The PDK used here is IHP SG13G2 with a modified .lib file: the timing, capacitance and power values were changed, while the .lef, .gds and wire RC files are unchanged. All results below are for the modified .lib, and differ from what the original PDK gives.

### src/rtl/melody_pkg.sv
// Shared types and constants for the melody sequencer: FSM state encoding and table entry layout.
package melody_pkg;

    localparam int NOTE_W = 6;
    localparam int DUR_W  = 10;

    localparam logic [NOTE_W-1:0] NOTE_REST = '0;

    typedef enum logic [2:0] {
        IDLE,
        FETCH,
        PLAY,
        GAP,
        ADVANCE,
        DONE
    } seq_state_e;

    typedef struct packed {
        logic [NOTE_W-1:0] note;
        logic [DUR_W-1:0]  dur;
    } melody_entry_t;

endpackage

### src/rtl/melody_sequencer_tick_gen.sv
// Duration-tick prescaler: one-cycle tick every TICK_DIV clocks, restartable by a synchronous clear.
module tick_gen #(
    parameter int TICK_DIV = 100000
) (
    input  logic clk,
    input  logic rst,
    input  logic clear_i,
    output logic tick_o
);

    localparam int CW = (TICK_DIV > 1) ? $clog2(TICK_DIV) : 1;
    localparam logic [CW-1:0] CNT_LAST = CW'(TICK_DIV - 1);

    logic [CW-1:0] cnt_q, cnt_d;

    always_comb begin
        cnt_d = cnt_q + CW'(1);
        if (clear_i || (cnt_q == CNT_LAST)) begin
            cnt_d = '0;
        end
    end

    always_ff @(posedge clk or posedge rst) begin
        if (rst) begin
            cnt_q <= '0;
        end else begin
            cnt_q <= cnt_d;
        end
    end

    assign tick_o = (cnt_q == CNT_LAST);

endmodule

### src/rtl/melody_sequencer.sv
// Melody table player feeding the DAC SPI master with note code and note-enable.
// Define SEQ_LOOP_EN to replay the table continuously until stop instead of a single pass.
module melody_sequencer
    import melody_pkg::*;
#(
    parameter int TICK_DIV  = 100000,
    parameter int GAP_TICKS = 20,
    parameter int DEPTH     = 64
) (
    input  logic              clk,
    input  logic              rst,
    input  logic              start,
    input  logic              stop,
    input  logic [6:0]        melody_len,
    input  logic              prog_we,
    input  logic [5:0]        prog_addr,
    input  logic [15:0]       prog_data,
    output logic [NOTE_W-1:0] note_state,
    output logic              button_action,
    output logic [5:0]        note_idx,
    output logic              busy,
    output logic              done
);

    localparam int AW = (DEPTH > 1) ? $clog2(DEPTH) : 1;

    seq_state_e        state_q, state_d;
    logic [5:0]        idx_q, idx_d;
    logic [6:0]        len_q, len_d;
    logic [DUR_W-1:0]  dur_q, dur_d;
    logic [NOTE_W-1:0] note_state_q, note_state_d;
    logic              button_action_q;
    logic              busy_q;
    logic              done_q, done_d;

    melody_entry_t     mem_q [DEPTH];
    melody_entry_t     rd_q;
    logic [AW-1:0]     rd_addr;
    logic              we_ok;
    logic              is_last;
    logic              tick;
    logic              clr;

    tick_gen #(
        .TICK_DIV (TICK_DIV)
    ) u_tick_gen (
        .clk     (clk),
        .rst     (rst),
        .clear_i (clr),
        .tick_o  (tick)
    );

    assign we_ok   = prog_we && (state_q == IDLE);
    assign rd_addr = idx_d[AW-1:0];
    assign is_last = ({1'b0, idx_q} == (len_q - 7'd1));

    // Write-first RAM: a write landing on the address being fetched is forwarded to the read register.
    always_ff @(posedge clk) begin
        if (we_ok) begin
            mem_q[prog_addr[AW-1:0]] <= melody_entry_t'(prog_data);
        end
        if (we_ok && (prog_addr[AW-1:0] == rd_addr)) begin
            rd_q <= melody_entry_t'(prog_data);
        end else begin
            rd_q <= mem_q[rd_addr];
        end
    end

    always_comb begin
        state_d      = state_q;
        idx_d        = idx_q;
        len_d        = len_q;
        dur_d        = dur_q;
        note_state_d = note_state_q;
        done_d       = 1'b0;
        clr          = 1'b0;

        case (state_q)
            IDLE: begin
                if (start && !stop) begin
                    if (melody_len != 7'd0) begin
                        state_d = FETCH;
                        idx_d   = '0;
                        len_d   = melody_len;
                    end else begin
                        done_d = 1'b1;
                    end
                end
            end
            FETCH: begin
                if (rd_q.dur == '0) begin
                    state_d = ADVANCE;
                end else begin
                    state_d      = PLAY;
                    dur_d        = rd_q.dur;
                    note_state_d = rd_q.note;
                    clr          = 1'b1;
                end
            end
            PLAY: begin
                if (tick) begin
                    if (dur_q == DUR_W'(1)) begin
                        if (GAP_TICKS == 0) begin
                            state_d = ADVANCE;
                        end else begin
                            state_d = GAP;
                            dur_d   = DUR_W'(GAP_TICKS);
                            clr     = 1'b1;
                        end
                    end else begin
                        dur_d = dur_q - DUR_W'(1);
                    end
                end
            end
            GAP: begin
                if (tick) begin
                    if (dur_q == DUR_W'(1)) begin
                        state_d = ADVANCE;
                    end else begin
                        dur_d = dur_q - DUR_W'(1);
                    end
                end
            end
            ADVANCE: begin
                if (is_last) begin
`ifdef SEQ_LOOP_EN
                    state_d = FETCH;
                    idx_d   = '0;
`else
                    state_d = DONE;
`endif
                end else begin
                    state_d = FETCH;
                    idx_d   = idx_q + 6'd1;
                end
            end
            DONE: begin
                state_d = IDLE;
            end
            default: begin
                state_d = IDLE;
            end
        endcase

        if (stop && (state_q != IDLE)) begin
            state_d = IDLE;
        end
        if (state_d == IDLE) begin
            idx_d = '0;
        end
        if (state_d != PLAY) begin
            note_state_d = NOTE_REST;
        end
        if (state_d == DONE) begin
            done_d = 1'b1;
        end
    end

    // Outputs are registered from the next state so they change together with the state itself.
    always_ff @(posedge clk or posedge rst) begin
        if (rst) begin
            state_q         <= IDLE;
            idx_q           <= '0;
            len_q           <= '0;
            dur_q           <= '0;
            note_state_q    <= NOTE_REST;
            button_action_q <= 1'b0;
            busy_q          <= 1'b0;
            done_q          <= 1'b0;
        end else begin
            state_q         <= state_d;
            idx_q           <= idx_d;
            len_q           <= len_d;
            dur_q           <= dur_d;
            note_state_q    <= note_state_d;
            button_action_q <= (note_state_d != NOTE_REST);
            busy_q          <= (state_d != IDLE);
            done_q          <= done_d;
        end
    end

    assign note_state    = note_state_q;
    assign button_action = button_action_q;
    assign note_idx      = idx_q;
    assign busy          = busy_q;
    assign done          = done_q;

endmodule

### config.mk
export PLATFORM = ihp-sg13g2
export DESIGN_NAME = melody_sequencer
export DESIGN_NICKNAME = d
export VERILOG_FILES = /design/src/rtl/melody_pkg.sv /design/src/rtl/melody_sequencer_tick_gen.sv /design/src/rtl/melody_sequencer.sv
export SDC_FILE = /design/constraint.sdc
export NUM_CORES = 1
export LEC_CHECK = 0
export BUFFER_PORTS_ARGS = -buffer_cell sg13g2_buf_1
export CAP_MARGIN = 20
export CORE_MARGIN = 20
export CORE_UTILIZATION = 55
export DETAILED_ROUTE_END_ITERATION = 12
export GPL_TIMING_DRIVEN = 1
export LIB_FILES = /design/modified/sg13g2_stdcell_typ_1p20V_25C.lib
export PLACE_DENSITY = 0.74
export SLEW_MARGIN = 15
export SYNTH_ARGS = -nofsm -noshare
export SYNTH_HDL_FRONTEND = slang
export SYNTH_SLANG_ARGS = --single-unit
### constraint.sdc
create_clock -name clk -period 4.4 [get_ports clk]
set_input_delay 0.22 -clock clk [delete_from_list [all_inputs] [get_ports clk]]
set_output_delay 0.22 -clock clk [all_outputs]
set_load 0.005 [all_outputs]
### ihp-sg13g2_excerpts/config.mk
# From ihp-sg13g2/config.mk (excerpt)
# The design's config.mk overrides what is set with ?=.
export DONT_USE_CELLS += \
sg13g2_lgcp_1 \
sg13g2_sighold \
sg13g2_slgcp_1 \
sg13g2_dfrbp_2
export MIN_ROUTING_LAYER    ?= Metal2
export MAX_ROUTING_LAYER    ?= Metal5
### ihp-sg13g2_excerpts/tech.lef
# From ihp-sg13g2/lef/sg13g2_tech.lef (excerpt)
LAYER Metal1
  TYPE ROUTING ;
  DIRECTION HORIZONTAL ;
  PITCH 0.42 ;
  WIDTH 0.16 ;
END Metal1
LAYER Metal2
  TYPE ROUTING ;
  DIRECTION VERTICAL ;
  PITCH 0.48 ;
  WIDTH 0.20 ;
END Metal2
LAYER Metal3
  TYPE ROUTING ;
  DIRECTION HORIZONTAL ;
  PITCH 0.42 ;
  WIDTH 0.20 ;
END Metal3
LAYER Metal4
  TYPE ROUTING ;
  DIRECTION VERTICAL ;
  PITCH 0.48 ;
  WIDTH 0.20 ;
END Metal4
LAYER Metal5
  TYPE ROUTING ;
  DIRECTION HORIZONTAL ;
  PITCH 0.42 ;
  WIDTH 0.20 ;
END Metal5
# From ihp-sg13g2/lef/sg13g2_stdcell.lef (excerpt)
SITE CoreSite
  CLASS CORE ;
  SIZE 0.48 BY 3.78 ;
END CoreSite
### ihp-sg13g2_excerpts/setRC.tcl
# From ihp-sg13g2/setRC.tcl (excerpt)
# kohm/um and pF/um, for estimates until the routed wires are extracted.
set_layer_rc -layer Metal2 -resistance 2.53519E-03 -capacitance 1.69121E-04
set_layer_rc -layer Metal3 -resistance 1.54329E-03 -capacitance 1.82832E-04
set_layer_rc -layer Metal4 -resistance 6.31424E-04 -capacitance 1.66454E-04
set_layer_rc -layer Metal5 -resistance 6.84051E-04 -capacitance 8.57431E-05
set_wire_rc -signal -resistance 2.07259E-03 -capacitance 1.73072E-04
set_wire_rc -clock -resistance 2.48603E-03 -capacitance 1.44812E-04
### ihp-sg13g2_excerpts/modified/cells.lib
/* modified .lib (not the original values) */
/* An excerpt, not the whole library; the values are the modified ones that the flow read. Cells:
   for some kinds of gate, the type with the most instances after synthesis (run 1). Some cells of
   the worst setup path after synthesis (run 1) are included. Some of that path's arcs have their
   delay table, with only the index points near the path's slews and loads. Where several tables fit
   an arc's edges, the slowest sets its delay; tables that set no delay on this path are left out.
   Further tables are examples, with their first few index points only. Other cells, attributes and
   tables are omitted. */
/* /design/modified/sg13g2_stdcell_typ_1p20V_25C.lib (modified) */
library (sg13g2_stdcell_typ_1p20V_25C) {
  delay_model : table_lookup;
  capacitive_load_unit (1,pf);
  leakage_power_unit : "1pW";
  time_unit : "1ns";
  voltage_unit : "1V";
  input_threshold_pct_fall : 50;
  input_threshold_pct_rise : 50;
  nom_voltage : 1.2;
  output_threshold_pct_fall : 50;
  output_threshold_pct_rise : 50;
  slew_lower_threshold_pct_fall : 20;
  slew_lower_threshold_pct_rise : 20;
  slew_upper_threshold_pct_fall : 80;
  slew_upper_threshold_pct_rise : 80;
  power_lut_template (POWER_7x7ds1) {
    variable_1 : input_transition_time;
    variable_2 : total_output_net_capacitance;
  }
  lu_table_template (TIMING_DELAY_7x7ds1) {
    variable_1 : input_net_transition;
    variable_2 : total_output_net_capacitance;
  }
  power_lut_template (passive_POWER_7x1ds1) {
    variable_1 : input_transition_time;
  }
  cell (sg13g2_a21oi_1) {
    area : 9.072;
    cell_leakage_power : 206.059;
    pin (Y) {
      direction : "output";
      function : "!((A1*A2)+B1)";
      timing () {
        related_pin : "A1";
        timing_sense : negative_unate;
        timing_type : combinational;
        cell_rise (TIMING_DELAY_7x7ds1) {
          index_1 ("0.0186, 0.0966");
          index_2 ("0.001, 0.0234, 0.039");
          values ( \
            "0.0318989, 0.121518, 0.18274", \
            "0.0494005, 0.14359, 0.205101" \
          );
        }
      }
    }
    pin (A1) {
      direction : "input";
      capacitance : 0.00343587;
    }
    pin (A2) {
      direction : "input";
      capacitance : 0.00347642;
    }
    pin (B1) {
      direction : "input";
      capacitance : 0.00328125;
    }
  }
  cell (sg13g2_and2_1) {
    area : 9.072;
    cell_leakage_power : 302.742;
    pin (X) {
      direction : "output";
      function : "(A*B)";
      timing () {
        related_pin : "A";
        timing_sense : positive_unate;
        timing_type : combinational;
        cell_rise (TIMING_DELAY_7x7ds1) {
          index_1 ("0.0186, 0.0966");
          index_2 ("0.001, 0.0234");
          values ( \
            "0.0457453, 0.0932066", \
            "0.0679562, 0.116089" \
          );
        }
      }
    }
    pin (A) {
      direction : "input";
      capacitance : 0.00358501;
    }
    pin (B) {
      direction : "input";
      capacitance : 0.00357593;
    }
  }
  cell (sg13g2_buf_1) {
    area : 7.2576;
    cell_leakage_power : 193.055;
    pin (X) {
      direction : "output";
      function : "A";
      internal_power () {
        related_pin : "A";
        rise_power (POWER_7x7ds1) {
          index_1 ("0.0186, 0.0966");
          index_2 ("0.001, 0.0234, 0.039");
          values ( \
            "0.00588585, 0.00630815, 0.00629731", \
            "0.00560634, 0.00595248, 0.00603159" \
          );
        }
      }
    }
    pin (A) {
      direction : "input";
      capacitance : 0.00230866;
    }
  }
  cell (sg13g2_buf_4) {
    area : 14.5152;
    pin (X) {
      direction : "output";
      function : "A";
      timing () {
        related_pin : "A";
        timing_sense : positive_unate;
        timing_type : combinational;
        cell_rise (TIMING_DELAY_7x7ds1) {
          index_1 ("0.0186, 0.0966");
          index_2 ("0.001, 0.0936, 0.156");
          values ( \
            "0.0446435, 0.0922774, 0.120011", \
            "0.0709141, 0.119293, 0.146883" \
          );
        }
      }
    }
    pin (A) {
      direction : "input";
      capacitance : 0.00377619;
    }
  }
  cell (sg13g2_dfrbpq_1) {
    area : 48.9888;
    cell_leakage_power : 1322.24;
    pin (Q) {
      direction : "output";
      function : "IQ";
      timing () {
        related_pin : "CLK";
        timing_sense : non_unate;
        timing_type : rising_edge;
        cell_rise (TIMING_DELAY_7x7ds1) {
          index_1 ("0.0186, 0.0966");
          index_2 ("0.001, 0.0234, 0.039");
          values ( \
            "0.146933, 0.208263, 0.24898", \
            "0.18225, 0.24412, 0.284946" \
          );
        }
      }
    }
    pin (CLK) {
      direction : "input";
      capacitance : 0.00296356;
      internal_power () {
        rise_power (passive_POWER_7x1ds1) {
          index_1 ("0.0186, 0.0966");
          values ( \
            "0.0149132, 0.0143917" \
          );
        }
      }
    }
    pin (D) {
      direction : "input";
      capacitance : 0.00151899;
    }
    pin (RESET_B) {
      direction : "input";
      capacitance : 0.00544273;
    }
    ff (IQ,IQN) {
      clear : "RESET_B'";
      clocked_on : "CLK";
      next_state : "D";
    }
  }
  cell (sg13g2_inv_1) {
    area : 5.4432;
    cell_leakage_power : 74.9738;
    pin (Y) {
      direction : "output";
      function : "!(A)";
      timing () {
        related_pin : "A";
        timing_sense : negative_unate;
        timing_type : combinational;
        cell_rise (TIMING_DELAY_7x7ds1) {
          index_1 ("0.0186, 0.0966");
          index_2 ("0.001, 0.0234, 0.039");
          values ( \
            "0.0176856, 0.0730113, 0.110198", \
            "0.0342567, 0.109546, 0.148214" \
          );
        }
      }
    }
    pin (A) {
      direction : "input";
      capacitance : 0.00398576;
    }
  }
  cell (sg13g2_mux2_1) {
    area : 18.144;
    cell_leakage_power : 487.751;
    pin (X) {
      direction : "output";
      function : "(!S*A0)+(S*A1)";
      internal_power () {
        related_pin : "S";
        rise_power (POWER_7x7ds1) {
          index_1 ("0.0186, 0.0966, 0.174");
          index_2 ("0.001, 0.0234, 0.039");
          values ( \
            "0.00780602, 0.00813334, 0.00815699", \
            "0.00772747, 0.00803819, 0.00808841", \
            "0.00770064, 0.00795047, 0.00800344" \
          );
        }
      }
    }
    pin (A0) {
      direction : "input";
      capacitance : 0.00330885;
    }
    pin (A1) {
      direction : "input";
      capacitance : 0.00343269;
    }
    pin (S) {
      direction : "input";
      capacitance : 0.00600987;
    }
  }
  cell (sg13g2_mux4_1) {
    area : 38.1024;
    pin (X) {
      direction : "output";
      function : "(A0*(!S0*!S1))+(A1*(S0*!S1))+(A2*(!S0*S1))+(A3*(S0*S1))";
      timing () {
        related_pin : "S0";
        timing_sense : negative_unate;
        timing_type : combinational;
        when : "(A2 * !A3 * S1)";
        cell_fall (TIMING_DELAY_7x7ds1) {
          index_1 ("0.0186, 0.0966");
          index_2 ("0.001, 0.0234");
          values ( \
            "0.16561, 0.234412", \
            "0.199264, 0.267946" \
          );
        }
      }
    }
    pin (A0) {
      direction : "input";
      capacitance : 0.00331106;
    }
    pin (A1) {
      direction : "input";
      capacitance : 0.00328409;
    }
    pin (A2) {
      direction : "input";
      capacitance : 0.00330945;
    }
    pin (A3) {
      direction : "input";
      capacitance : 0.00338294;
    }
    pin (S0) {
      direction : "input";
      capacitance : 0.00981605;
    }
    pin (S1) {
      direction : "input";
      capacitance : 0.00597148;
    }
  }
  cell (sg13g2_nand2_1) {
    area : 7.2576;
    cell_leakage_power : 116.181;
    pin (Y) {
      direction : "output";
      function : "!(A*B)";
    }
    pin (A) {
      direction : "input";
      capacitance : 0.00300137;
    }
    pin (B) {
      direction : "input";
      capacitance : 0.00309724;
    }
  }
  cell (sg13g2_nand2b_1) {
    area : 9.072;
    pin (Y) {
      direction : "output";
      function : "!(!A_N*B)";
      timing () {
        related_pin : "B";
        timing_sense : negative_unate;
        timing_type : combinational;
        cell_rise (TIMING_DELAY_7x7ds1) {
          index_1 ("0.0186, 0.0966");
          index_2 ("0.001, 0.0234, 0.039");
          values ( \
            "0.0258951, 0.0895823, 0.132572", \
            "0.0518158, 0.13249, 0.176548" \
          );
        }
      }
    }
    pin (A_N) {
      direction : "input";
      capacitance : 0.00233187;
    }
    pin (B) {
      direction : "input";
      capacitance : 0.00314638;
    }
  }
  cell (sg13g2_nand3_1) {
    area : 9.072;
    pin (Y) {
      direction : "output";
      function : "!(A*B*C)";
      timing () {
        related_pin : "B";
        timing_sense : negative_unate;
        timing_type : combinational;
        cell_fall (TIMING_DELAY_7x7ds1) {
          index_1 ("0.0186, 0.0966");
          index_2 ("0.001, 0.0234");
          values ( \
            "0.0527817, 0.186757", \
            "0.0785079, 0.220834" \
          );
        }
      }
    }
    pin (A) {
      direction : "input";
      capacitance : 0.00299496;
    }
    pin (B) {
      direction : "input";
      capacitance : 0.00312987;
    }
    pin (C) {
      direction : "input";
      capacitance : 0.00309834;
    }
  }
  cell (sg13g2_nor2_1) {
    area : 7.2576;
    cell_leakage_power : 210.626;
    pin (Y) {
      direction : "output";
      function : "!(A+B)";
    }
    pin (A) {
      direction : "input";
      capacitance : 0.00304068;
    }
    pin (B) {
      direction : "input";
      capacitance : 0.00291906;
    }
  }
  cell (sg13g2_nor3_1) {
    area : 9.072;
    pin (Y) {
      direction : "output";
      function : "!(A+B+C)";
      timing () {
        related_pin : "B";
        timing_sense : negative_unate;
        timing_type : combinational;
        cell_rise (TIMING_DELAY_7x7ds1) {
          index_1 ("0.0186, 0.0966");
          index_2 ("0.001, 0.0234, 0.039");
          values ( \
            "0.0463637, 0.175607, 0.264504", \
            "0.0627139, 0.194281, 0.283417" \
          );
        }
      }
    }
    pin (A) {
      direction : "input";
      capacitance : 0.00301098;
    }
    pin (B) {
      direction : "input";
      capacitance : 0.00302226;
    }
    pin (C) {
      direction : "input";
      capacitance : 0.00289876;
    }
  }
  cell (sg13g2_o21ai_1) {
    area : 9.072;
    cell_leakage_power : 222.886;
    pin (Y) {
      direction : "output";
      function : "!((A1+A2)*B1)";
      timing () {
        related_pin : "A2";
        timing_sense : negative_unate;
        timing_type : combinational;
        cell_fall (TIMING_DELAY_7x7ds1) {
          index_1 ("0.0186, 0.0966");
          index_2 ("0.001, 0.0234");
          values ( \
            "0.0342105, 0.116296", \
            "0.0544321, 0.146805" \
          );
        }
      }
    }
    pin (A1) {
      direction : "input";
      capacitance : 0.00424815;
    }
    pin (A2) {
      direction : "input";
      capacitance : 0.00420916;
    }
    pin (B1) {
      direction : "input";
      capacitance : 0.00404413;
    }
  }
  cell (sg13g2_or2_1) {
    area : 9.072;
    cell_leakage_power : 162.002;
    pin (X) {
      direction : "output";
      function : "(A+B)";
      timing () {
        related_pin : "A";
        timing_sense : positive_unate;
        timing_type : combinational;
        cell_rise (TIMING_DELAY_7x7ds1) {
          index_1 ("0.0186, 0.0966");
          index_2 ("0.001, 0.0234, 0.039");
          values ( \
            "0.049039, 0.106437, 0.144223", \
            "0.0813714, 0.139224, 0.177057" \
          );
        }
      }
    }
    pin (A) {
      direction : "input";
      capacitance : 0.00316;
    }
    pin (B) {
      direction : "input";
      capacitance : 0.00294031;
    }
  }
  cell (sg13g2_tiehi) {
    area : 7.2576;
    cell_leakage_power : 70.8406;
    pin (L_HI) {
      direction : "output";
      function : "1";
    }
  }
  cell (sg13g2_xnor2_1) {
    area : 14.5152;
    cell_leakage_power : 484.97;
    pin (Y) {
      direction : "output";
      function : "!(A^B)";
      timing () {
        related_pin : "A";
        timing_sense : non_unate;
        timing_type : combinational;
        cell_rise (TIMING_DELAY_7x7ds1) {
          index_1 ("0.0186, 0.0966");
          index_2 ("0.001, 0.0234");
          values ( \
            "0.0576599, 0.1976", \
            "0.0868541, 0.231698" \
          );
        }
      }
    }
    pin (A) {
      direction : "input";
      capacitance : 0.00663371;
    }
    pin (B) {
      direction : "input";
      capacitance : 0.00600421;
    }
  }
}
(results with the modified .lib)
# Use of the excerpt's cells after synthesis (run 1)
[synth_cells_by_type] lib_cell="mux2_1" count=1100 area_um2=19958.4
[synth_cells_by_type] lib_cell="dfrbpq_1" count=1082 area_um2=53005.9
[synth_cells_by_type] lib_cell="mux4_1" count=257 area_um2=9792.3
[synth_cells_by_type] lib_cell="buf_1" count=176 area_um2=1277.3
[synth_cells_by_type] lib_cell="nor2_1" count=119 area_um2=863.7
[synth_cells_by_type] lib_cell="nand2_1" count=86 area_um2=624.2
[synth_cells_by_type] lib_cell="o21ai_1" count=72 area_um2=653.2
[synth_cells_by_type] lib_cell="nand2b_1" count=57 area_um2=517.1
[synth_cells_by_type] lib_cell="a21oi_1" count=48 area_um2=435.5
[synth_cells_by_type] lib_cell="and2_1" count=32 area_um2=290.3
[synth_cells_by_type] lib_cell="buf_4" count=31 area_um2=450.0
[synth_cells_by_type] lib_cell="nand3_1" count=28 area_um2=254.0
[synth_cells_by_type] lib_cell="inv_1" count=22 area_um2=119.8
[synth_cells_by_type] lib_cell="nor3_1" count=17 area_um2=154.2
[synth_cells_by_type] lib_cell="or2_1" count=15 area_um2=136.1
[synth_cells_by_type] lib_cell="xnor2_1" count=12 area_um2=174.2
[synth_cells_by_type] lib_cell="tiehi" count=1 area_um2=7.3
[synth_cells_by_type] lib_cell="types not in the excerpt (21)" count=342 area_um2=4433.5
[synth_cells_by_type] lib_cell="all cells" count=3497 area_um2=93146.8

# Cell delays on the worst setup path before layout (run 1)
# OpenSTA, ideal clock, no wires.
[synth_launch] path_type="reg-to-reg" launch_clk_at_ns=0.0000
[synth_path_arcs] lib_cell="dfrbpq_1" pins="CLK to Q" edges="rise to rise" input_slew_ns=0.0000 fanout=1 load_cap_pF=0.0177 cell_delay_ns=0.1841
[synth_path_arcs] lib_cell="buf_16" pins="A to X" edges="rise to rise" input_slew_ns=0.0763 fanout=9 load_cap_pF=0.0995 cell_delay_ns=0.0652
[synth_path_arcs] lib_cell="buf_16" pins="A to X" edges="rise to rise" input_slew_ns=0.0256 fanout=10 load_cap_pF=0.1029 cell_delay_ns=0.0501
[synth_path_arcs] lib_cell="buf_8" pins="A to X" edges="rise to rise" input_slew_ns=0.0249 fanout=10 load_cap_pF=0.0712 cell_delay_ns=0.0544
[synth_path_arcs] lib_cell="buf_8" pins="A to X" edges="rise to rise" input_slew_ns=0.0306 fanout=9 load_cap_pF=0.0582 cell_delay_ns=0.0530
[synth_path_arcs] lib_cell="buf_8" pins="A to X" edges="rise to rise" input_slew_ns=0.0268 fanout=10 load_cap_pF=0.0983 cell_delay_ns=0.0617
[synth_path_arcs] lib_cell="buf_4" pins="A to X" edges="rise to rise" input_slew_ns=0.0389 fanout=10 load_cap_pF=0.0956 cell_delay_ns=0.1002
[synth_path_arcs] lib_cell="mux4_1" pins="S0 to X" edges="rise to fall" input_slew_ns=0.0688 fanout=1 load_cap_pF=0.0032 cell_delay_ns=0.1941
[synth_path_arcs] lib_cell="mux4_1" pins="A1 to X" edges="fall to fall" input_slew_ns=0.0334 fanout=1 load_cap_pF=0.0032 cell_delay_ns=0.1492
[synth_path_arcs] lib_cell="mux4_1" pins="A1 to X" edges="fall to fall" input_slew_ns=0.0345 fanout=2 load_cap_pF=0.0061 cell_delay_ns=0.1581
[synth_path_arcs] lib_cell="nor3_1" pins="B to Y" edges="fall to rise" input_slew_ns=0.0412 fanout=1 load_cap_pF=0.0032 cell_delay_ns=0.0641
[synth_path_arcs] lib_cell="nand3_1" pins="B to Y" edges="rise to fall" input_slew_ns=0.0535 fanout=1 load_cap_pF=0.0030 cell_delay_ns=0.0767
[synth_path_arcs] lib_cell="nand2b_1" pins="B to Y" edges="fall to rise" input_slew_ns=0.0551 fanout=1 load_cap_pF=0.0044 cell_delay_ns=0.0490
[synth_path_arcs] lib_cell="o21ai_1" pins="A2 to Y" edges="rise to fall" input_slew_ns=0.0392 fanout=1 load_cap_pF=0.0015 cell_delay_ns=0.0416
[synth_capture] arrival_time_ns=1.3016 required_ns=4.2865 slack_ns=2.9849

(results with the modified .lib)
==> metrics.txt, run 1 <==
run status finished, violations left; violations in the final reports max-fanout violations; Worst-Skew Late Latency 250 ps; Hold Fails Final Rpt 0; crit path max fanout 8; via count normalized by instance count 6.35; Period minus WS final 2780 ps; Pre-antenna DRT Iters 5; synthesized instance count 3497; maximum root-to-sink buffer count 4; global-route usage over all layers 11.6%; Power Density 329 nW/µm²; number of clock buffers inserted by TritonCTS 185; Comb pwr share 8.0%; wire length of the first global-routing pass 269000 µm; fill count 7287; DP Wirelength 139000 µm; most instantiated flip-flop cell in the synthesis netlist sg13g2_dfrbpq_1; antenna violations before repair 1; share of cells above drive strength 1 4.30%; post-route Metal2 wirelength 96400 µm; number of cells after detailed placement 4592; Hold/Removal Path Class in2reg; number of failing setup endpoints in the final timing report 0; clock-pin transition on the worst setup and hold timing paths 10 ps; syn_area_per_cell 26.6 µm²; startpoint class of the critical path register; distinct cell type count after synthesis 38; Setup TNS 0 ps; final WL 185000 µm; max-slew violations 0; WL Metal4 6080 µm; total placed instance area 99600 µm²; reported net switching power 5.39 mW; number of buffers added for setup after CTS 0; RSZ-0062 raised after global routing false; Seq cells post-synth 1082; setup clock skew after layout 8.05 ps; standard cell core area 168000 µm²; number of antenna-violating nets in the routed design 0; fraction of power spent switching nets 15.1%; worst hold slack across all endpoints 140 ps; PortBufs 48; Worst VDD drop 0.00588 V; count of H-tree levels built during CTS 5; Max Cap Viol 0; worst setup path category reg2reg; PnR Total Power 35.6 mW; number of placement rows 108; y dimension of the die 452 µm; sequential share of the synthesized area 56.9%; Die Wd 452 µm; CTS Root Cell sg13g2_buf_16; count of antenna diodes in the layout 0; post-route cell area 108000 µm²; number of global-route vias before repair 32600; area of the mapped netlist 93100 µm²; Sink Count 1082; pin count of the biggest net entering global routing 17; final worst-path cycle share 63.1%; global route total overflow 0; sequential group share of total power 64.4%; tapcells inserted 0; # IOs 49; setup slack at placement 1660 ps; Crit. End Element register; total of cells resized after clock tree synthesis 0; DRC violation count after routing 0; Lkg Pwr 6690 nW; violation count after the first detailed-routing iteration 1758; fin cells 4786; data arrival time at the worst-slack endpoint 2910 ps; detailed-routed wire length on Metal3 82900 µm; vias 30400; clock network fraction of total power 27.6%; setup slack after layout 1620 ps; average wire length per cell after detail routing 38.8 µm; Critical Path RT 4530 ps; starting utilization of the core area 55.5%; relative slew slack 76.3%; number of buffers inserted for hold repair after clock tree synthesis 0; number of max-fanout violations in the final report 1; routability congestion estimate 0.496; maximum frequency from static timing analysis 360 MHz; Layout Utilization 64.5%; synth warn 1; internal portion of total power 30.2 mW; area delta synth->final 16.4%; fin nets 4813; area of the die 204000 µm²; actual transition at the worst max-transition pin 593 ps; CTS tree done
[power by group through the flow]
| stage | registers [mW] | clock network [mW] | logic (mW) |
|---|---|---|---|
| after CTS | 22.9 | 9.83 | 2.84 |
| after global routing | 23.1 | 10.2 | 3.10 |
| after floorplan | 22.6 | 0 | 2.37 |
| final | 22.9 | 9.84 | 2.86 |
| after detailed placement | 23.0 | 0 | 2.80 |
| after global placement | 23.0 | 0 | 2.75 |
[cell usage in the layout, fill, tap and decap left out]
cell type and instances:
sg13g2_nor2_1 119, sg13g2_inv_2 2, sg13g2_nand2b_1 57, sg13g2_nand2b_2 1
sg13g2_nor4_1 6, sg13g2_nand3_1 28, sg13g2_nor3_1 17, sg13g2_inv_1 22
sg13g2_or3_1 4, sg13g2_tiehi 1030, sg13g2_nor2b_2 1, sg13g2_and2_1 32
sg13g2_or2_1 15, sg13g2_a22oi_1 24, sg13g2_buf_1 469, sg13g2_nor4_2 4
sg13g2_xnor2_1 12, sg13g2_mux4_1 257, sg13g2_buf_16 194, sg13g2_nand2_1 86
sg13g2_nor2_2 2, sg13g2_dfrbpq_1 1082, sg13g2_or4_1 1, sg13g2_a21o_1 3
sg13g2_and3_1 5, sg13g2_nand4_1 20, sg13g2_mux2_1 1100, sg13g2_a21oi_1 48
sg13g2_o21ai_1 72, sg13g2_and4_1 3, sg13g2_a221oi_1 23, sg13g2_inv_4 2
sg13g2_xor2_1 10, sg13g2_nand3b_1 5, sg13g2_nor2b_1 30
[logic make-up after synthesis]
logic type	Yosys count	share of synthesized area [%]
xor+xnor	22	0.343
buf+inv	429	4.91
flops	1082	56.9
simple gates	436	4.04
compound gates	170	1.85
other cells	1	0.00779
mux	1357	31.9
[state kept, by name, indices dropped and copies added, names as in the netlist, named ones only]
signal,cells
busy,1
button_action,1
done,1
dur_q,10
len_q,7
mem_q,1024
note_idx,6
note_state,6
state_q,3
u_tick_gen.cnt_q,17
[layer usage]
metal | vias to the layer above | part of all wire [%] | track usage, %
Metal5 | - | 0.074 | 0
Metal4 | 12 | 3.3 | 0.464
Metal3 | 632 | 45 | 19.0
Metal2 | 14400 | 52 | 27.9
Metal1 | 15300 | - | -
[Yosys cell counts (6+ instances only)]
master           count  area [µm²]
sg13g2_nor2b_1      30         272
sg13g2_buf_2       145        1320
sg13g2_nand3_1      28         254
sg13g2_xor2_1       10         145
sg13g2_and2_1       32         290
sg13g2_or2_1        15         136
sg13g2_nand2_1      86         624
sg13g2_nor3_1       17         154
sg13g2_o21ai_1      72         653
sg13g2_a22oi_1      24         260
sg13g2_buf_16        8         363
sg13g2_mux4_1      257        9790
sg13g2_buf_4        31         450
sg13g2_nand4_1      20         218
sg13g2_xnor2_1      12         174
sg13g2_nor2_1      119         864
sg13g2_nor4_1        6        65.3
sg13g2_buf_1       176        1280
sg13g2_mux2_1     1100       20000
sg13g2_inv_1        22         120
sg13g2_a221oi_1     23         334
sg13g2_buf_8        43        1010
sg13g2_a21oi_1      48         435
sg13g2_nand2b_1     57         517
sg13g2_dfrbpq_1   1082       53000
[path summary, 6_finish.rpt]
path                                    startpoint                      end  slack (ps)  cells after the start
hold reg to reg            mem_q[43][10]$_DFFE_PP_  mem_q[43][10]$_DFFE_PP_         280                      1
setup / recovery                          register  note_state[3]$_DFF_PP0_        1620                     14
min in group asynchronous                      rst     state_q[1]$_DFF_PP0_         300                      2
hold / removal                       melody_len[0]     len_q[0]$_DFFE_PP0P_         140                      2
max in group asynchronous                      rst    note_idx[1]$_DFF_PP0_        3600                      5
setup reg to reg                          register  note_state[3]$_DFF_PP0_        1620                     14
[final cells by class]
class | count | area [µm²] | area share (%)
multi-input cells | 1985 | 35600 | 32.8
inverters | 26 | 156 | 0.144
flip-flops and latches | 1082 | 53000 | 48.9
tie cells | 1030 | 7480 | 6.90
clock buffers | 194 | 8800 | 8.12
repair buffers | 469 | 3400 | 3.14
[critical path, cell delays in order, from the launching register on]
cell and delay (ps):
sg13g2_dfrbpq_1 350, sg13g2_buf_1 110, sg13g2_buf_1 160, sg13g2_buf_1 190
sg13g2_buf_1 240, sg13g2_buf_1 210, sg13g2_mux4_1 250, sg13g2_a21oi_1 70
sg13g2_a21oi_1 90, sg13g2_a22oi_1 100, sg13g2_nand4_1 160, sg13g2_nor4_2 310
sg13g2_nand2b_2 210, sg13g2_buf_1 130, sg13g2_o21ai_1 80
Note: power is estimated with default switching activity, not from simulation.
==> inputs of run 2 (changes only) <==
clock period = 2.65 ns   (was 4.4 ns; I/O delays follow)
(results with the modified .lib)
==> run 2 against run 1 <==
  * The flow still finishes with violations (max-fanout violations)
  * Combinational power grew 67%
  * Die area is the same
  * Register-to-register slack lost 1300 ps
  * Non-clock buffer count grew 67
  * Cell count grew 1.4%
  * Critical path depth is the same
  * Clock power grew 66%
  * Critical path type unchanged
  * Largest power group unchanged
  * Highest routed layer unchanged
==> metrics.txt, run 2 (synthesized netlist as in run 1, its figures left out) <==
RSZ-0062 raised after global routing false; starting utilization of the core area 55.5%; number of flip-flops under the largest register name 1024; setup slack after layout 364 ps; Power Density 541 nW/µm²; # IOs 49; standard cell core area 168000 µm²; number of max-fanout violations in the final report 1; Period minus WS final 2290 ps; area of the die 204000 µm²; PnR Total Power 59.1 mW; number of antenna-violating nets in the routed design 0; run status finished, violations left; final WL 186000 µm; reported net switching power 8.92 mW; antenna violations before repair 1; crit path max fanout 8; post-route Metal2 wirelength 95100 µm; clock network fraction of total power 27.6%; final worst-path cycle share 86.3%; Critical Path RT 2790 ps; global-route usage over all layers 11.7%; violation count after the first detailed-routing iteration 1782; Sink Count 1082; most frequent standard cell in the layout excluding fill and tap cells sg13g2_mux2_1; area delta synth->final 17.2%; Crit. End Element register; most frequent cells in the layout 1100 x sg13g2_mux2_1, 1082 x sg13g2_dfrbpq_1, 1030 x sg13g2_tiehi; vias 30800; share of cells above drive strength 1 5.58%; internal portion of total power 50.2 mW; clock-pin transition on the worst setup and hold timing paths 10 ps; number of placement rows 108; tapcells inserted 0; maximum frequency from static timing analysis 438 MHz; setup clock skew after layout 19.2 ps; routability congestion estimate 0.510; Comb pwr share 8.1%; Hold/Removal Path Class in2reg; number of buffers added for setup after CTS 0; post-route cell area 109000 µm²; WL Metal4 5720 µm; startpoint class of the critical path register; relative slew slack 76.9%; setup slack at placement 374 ps; number of clock buffers inserted by TritonCTS 185; DRC violation count after routing 0; average wire length per cell after detail routing 38.4 µm; Die Wd 452 µm; count of H-tree levels built during CTS 5; Lkg Pwr 6650 nW; fin nets 4880; DP Wirelength 140000 µm; violations in the final reports max-fanout violations; Setup TNS 0 ps; actual transition at the worst max-transition pin 580 ps; Worst-Skew Late Latency 250 ps; total placed instance area 100000 µm²; Worst VDD drop 0.00942 V; Max Cap Viol 0; y dimension of the die 452 µm; sequential group share of total power 64.3%; Hold Fails Final Rpt 0; maximum root-to-sink buffer count 4; number of failing setup endpoints in the final timing report 0; fin cells 4854; global route total overflow 0; number of cells after detailed placement 4650; max-slew violations 0; detailed-routed wire length on Metal3 84800 µm; CTS tree done; PortBufs 48; CTS Root Cell sg13g2_buf_16; Pre-antenna DRT Iters 5; data arrival time at the worst-slack endpoint 2420 ps; via count normalized by instance count 6.35; number of global-route vias before repair 32900; pin count of the biggest net entering global routing 17; worst setup path category reg2reg; fraction of power spent switching nets 15.1%; wire length of the first global-routing pass 270000 µm
[run 2: through the flow]
step | hold WS, ps | utilization (%)
6_report | 92.6 | 65.0
5_1_grt | 5.23 | 65.0
4_1_cts | 3.83 | 65.0
3_5_place_dp | 277 | 59.7
3_3_place_gp | 270 | 59.7
2_1_floorplan | 241 | -
[run 2: area by class of cell]
type,count,area (µm²)
fillers,7253,58700
flip-flops and latches,1082,53000
multi-input cells,1985,35600
clock buffers,194,8800
tie cells,1030,7480
repair buffers,536,4200
inverters,26,156
diodes,1,5.44
[run 2: layer usage]
layer / vias up / track usage [%] / part of all wire (%)
Metal4: 42 / 0.325 / 3.1
Metal5: - / 0.108 / 0.38
Metal1: 15500 / - / -
Metal3: 726 / 19.4 / 46
Metal2: 14600 / 27.6 / 51
[run 2: power groups by stage]
stage | sequential [mW] | combinational [mW] | clock (mW)
3_5_place_dp | 38.2 | 4.68 | 0
5_1_grt | 38.3 | 5.17 | 16.9
2_1_floorplan | 37.6 | 3.93 | 0
4_1_cts | 38.0 | 4.74 | 16.3
6_report | 38.0 | 4.79 | 16.3
3_3_place_gp | 38.1 | 4.60 | 0
[run 2: final timing paths]
kind                                                     from                            end  slack, ps  depth (start not counted)
max in group asynchronous                                 rst           dur_q[9]$_DFFE_PP0P_       2010                          5
worst min register to register  u_tick_gen.cnt_q[0]$_DFF_PP0_  u_tick_gen.cnt_q[0]$_DFF_PP0_        280                          1
worst max-delay path                                 register  u_tick_gen.cnt_q[6]$_DFF_PP0_        360                         14
worst min-delay path                             prog_data[8]         mem_q[45][8]$_DFFE_PP_         90                          2
worst max register to register                       register  u_tick_gen.cnt_q[6]$_DFF_PP0_        360                         14
min in group asynchronous                                 rst           state_q[0]$_DFF_PP0_        200                          2
[run 2: what timing repair did]
| action | 4_1_cts | 5_1_grt |
|---|---|---|
| resized for setup | 0 | 0 |
| hold endpoints to repair | 7 | 2 |
| hold buffers | 7 | 2 |
[run 2: worst max-delay path: stages (launching register included)]
cell	delay, ps
sg13g2_dfrbpq_1	240
sg13g2_buf_4	120
sg13g2_buf_2	110
sg13g2_buf_1	170
sg13g2_mux4_1	150
sg13g2_a22oi_1	110
sg13g2_nand2b_1	110
sg13g2_nand4_1	140
sg13g2_a22oi_1	150
sg13g2_nand4_1	180
sg13g2_nor4_2	250
sg13g2_o21ai_1	200
sg13g2_buf_1	100
sg13g2_buf_1	90
sg13g2_nor2_1	50
==> inputs of run 3 (changes only) <==
SYNTH_HIERARCHICAL = 1   (was unset)
(results with the modified .lib)
==> run 3 against run 2 <==
  * The run still ends with max-fanout violations unresolved
  * Largest cell class unchanged
  * Largest power group unchanged
  * First-iteration DRC count decreased by 14%
  * Combinational power decreased by 1%
  * Critical endpoint is now u_tick_gen/cnt_q[7]$_DFF_PP0_
  * Flip-flop and latch count unchanged
  * Sequential share of layout area increased by 0.085 points
  * Wire length decreased by 1.9%
  * Synthesized cell count decreased by 3.5%
  * Highest routed layer unchanged
  * Synthesized area increased by 0.14%
==> metrics.txt, run 3 <==
area of the die 204000 µm²; maximum frequency from static timing analysis 413 MHz; share of cells above drive strength 1 6.05%; Pre-antenna DRT Iters 5; crit path max fanout 8; Worst-Skew Late Latency 250 ps; worst hold slack across all endpoints 85.9 ps; PortBufs 48; Power Density 535 nW/µm²; number of buffers added for setup after CTS 0; starting utilization of the core area 55.5%; Seq cells post-synth 1082; cell type with the highest aggregate area in the netlist sg13g2_dfrbpq_1; most frequent cells in the layout 1082 x sg13g2_dfrbpq_1, 1074 x sg13g2_mux2_1, 1030 x sg13g2_tiehi; clock-pin transition on the worst setup and hold timing paths 20 ps; actual transition at the worst max-transition pin 534 ps; # IOs 49; final WL 183000 µm; Worst VDD drop 0.0131 V; via count normalized by instance count 6.32; synth warn 4; DP Wirelength 137000 µm; setup clock skew after layout 8.23 ps; Period minus WS final 2420 ps; tapcells inserted 0; Crit. End Element register; Lkg Pwr 6690 nW; cells traversed along the worst timing path buf_8 -> buf_1 -> mux4_1 -> mux4_1 -> a22oi_1 -> nand2_2 -> nor4_2 -> nand3_1 -> nand3b_1 -> a21oi_1 -> inv_1 -> o21ai_1 -> buf_1 -> nor2_1; syn_area_per_cell 27.6 µm²; Die Wd 452 µm; number of antenna-violating nets in the routed design 0; Hold/Removal Path Class in2reg; Setup TNS 0 ps; number of clock buffers inserted by TritonCTS 185; count of H-tree levels built during CTS 5; global-route usage over all layers 11.5%; CTS Root Cell sg13g2_buf_16; fill count 7167; count of antenna diodes in the layout 0; relative slew slack 78.7%; global route total overflow 0; standard cell core area 168000 µm²; total of cells resized after clock tree synthesis 0; synthesized instance count 3376; maximum root-to-sink buffer count 4; cell depth of the worst hold path 2; average wire length per cell after detail routing 38.6 µm; Sink Count 1082; number of flip-flops under the largest register name 1024; max-slew violations 0; violation count after the first detailed-routing iteration 1541; most instantiated library cell after synthesis sg13g2_dfrbpq_1; top cells by area, synth sg13g2_dfrbpq_1 57%, sg13g2_mux2_1 21%, sg13g2_mux4_1 12%; distinct cell type count after synthesis 38; y dimension of the die 452 µm; data arrival time at the worst-slack endpoint 2550 ps; DRC violation count after routing 0; Critical Path RT 2780 ps; antenna violations before repair 3; vias 29900; maximum single-stage delay on the critical path 270 ps; number of buffers inserted for hold repair after clock tree synthesis 8; worst setup path category reg2reg; area delta synth->final 16.9%; fin nets 4767; number of max-fanout violations in the final report 1; RSZ-0062 raised after global routing false; routability congestion estimate 0.492; final worst-path cycle share 91.4%; Max Cap Viol 0; pin count of the biggest net entering global routing 17; sequential share of the synthesized area 56.8%; Slowest-stage cell, CP sg13g2_mux4_1; most instantiated flip-flop cell in the synthesis netlist sg13g2_dfrbpq_1; number of placement rows 108; number of failing setup endpoints in the final timing report 0; Synth top cells by count 1082 x sg13g2_dfrbpq_1, 1074 x sg13g2_mux2_1, 287 x sg13g2_mux4_1, 161 x sg13g2_buf_1; share of Yosys cell area claimed by the top area cell type 56.8%; run status finished, violations left; startpoint class of the critical path register; most frequent standard cell in the layout excluding fill and tap cells sg13g2_dfrbpq_1; PnR Total Power 58.3 mW; worst reg2reg path depth 14; area of the mapped netlist 93300 µm²; CTS tree done; Hold Fails Final Rpt 0; number of global-route vias before repair 32300; violations in the final reports max-fanout violations; wire length of the first global-routing pass 265000 µm
## run 3: path summary, 6_finish.rpt
check / from / end / slack, ps
worst max-delay path: register / u_tick_gen/cnt_q[7]$_DFF_PP0_ / 230
worst min-delay path: prog_data[0] / mem_q[60][0]$_DFFE_PP_ / 90
worst max register to register: register / u_tick_gen/cnt_q[7]$_DFF_PP0_ / 230
worst min register to register: mem_q[51][6]$_DFFE_PP_ / mem_q[51][6]$_DFFE_PP_ / 280
max in group asynchronous: rst / note_state[2]$_DFF_PP0_ / 1860
min in group asynchronous: rst / len_q[5]$_DFFE_PP0P_ / 180
## run 3: critical path, delay by kind of cell (launching register included)
kind	cells	cell delay, ps
buf+inv	4	490
compound gates	3	460
flops	1	190
mux	2	490
simple gates	5	660
## run 3: cell families after synthesis
logic type / synth area share [%]
multiplexers: 32.6
flip-flops: 56.8
buffers and inverters: 5.32
AND/OR/NAND/NOR: 3.42
AO/OA/AOI/OAI: 1.42
XOR/XNOR: 0.358
other: 0.00778
## run 3: layer usage
layer | GRT usage, % | vias up | routed length [µm]
Metal3 | 19.0 | 575 | 82800
Metal2 | 27.0 | 14200 | 93800
Metal5 | 0.213 | - | 1050
Metal1 | - | 15200 | -
Metal4 | 0.324 | 41 | 5160
## run 3: layout make-up
class | instances | area [µm²] | share of cell area [%]
sequential | 1082 | 53000 | 48.6
inverter | 20 | 112 | 0.103
tie | 1030 | 7480 | 6.86
clock buffer | 194 | 8800 | 8.07
timing repair buffer | 532 | 4320 | 3.97
multi-input combinational | 1882 | 35300 | 32.4
## run 3: through the flow
step | setup WS, ps | utilization, % | instance area [µm²] | cells
final | 229 | 64.9 | 109000 | 4740
after global routing | 122 | 64.9 | 109000 | 4740
after detailed placement | 245 | 59.6 | 100000 | 4538
after floorplan | 1100 | - | 101000 | 4405
after global placement | 258 | 59.6 | 100000 | 4538
after CTS | 226 | 64.9 | 109000 | 4740
## run 3: power breakdown
part / switching (mW) / internal (mW)
Combinational: 2.19 / 2.55
Sequential: 1.34 / 36.0
Clock: 5.28 / 11.0
Total: 8.80 / 49.5
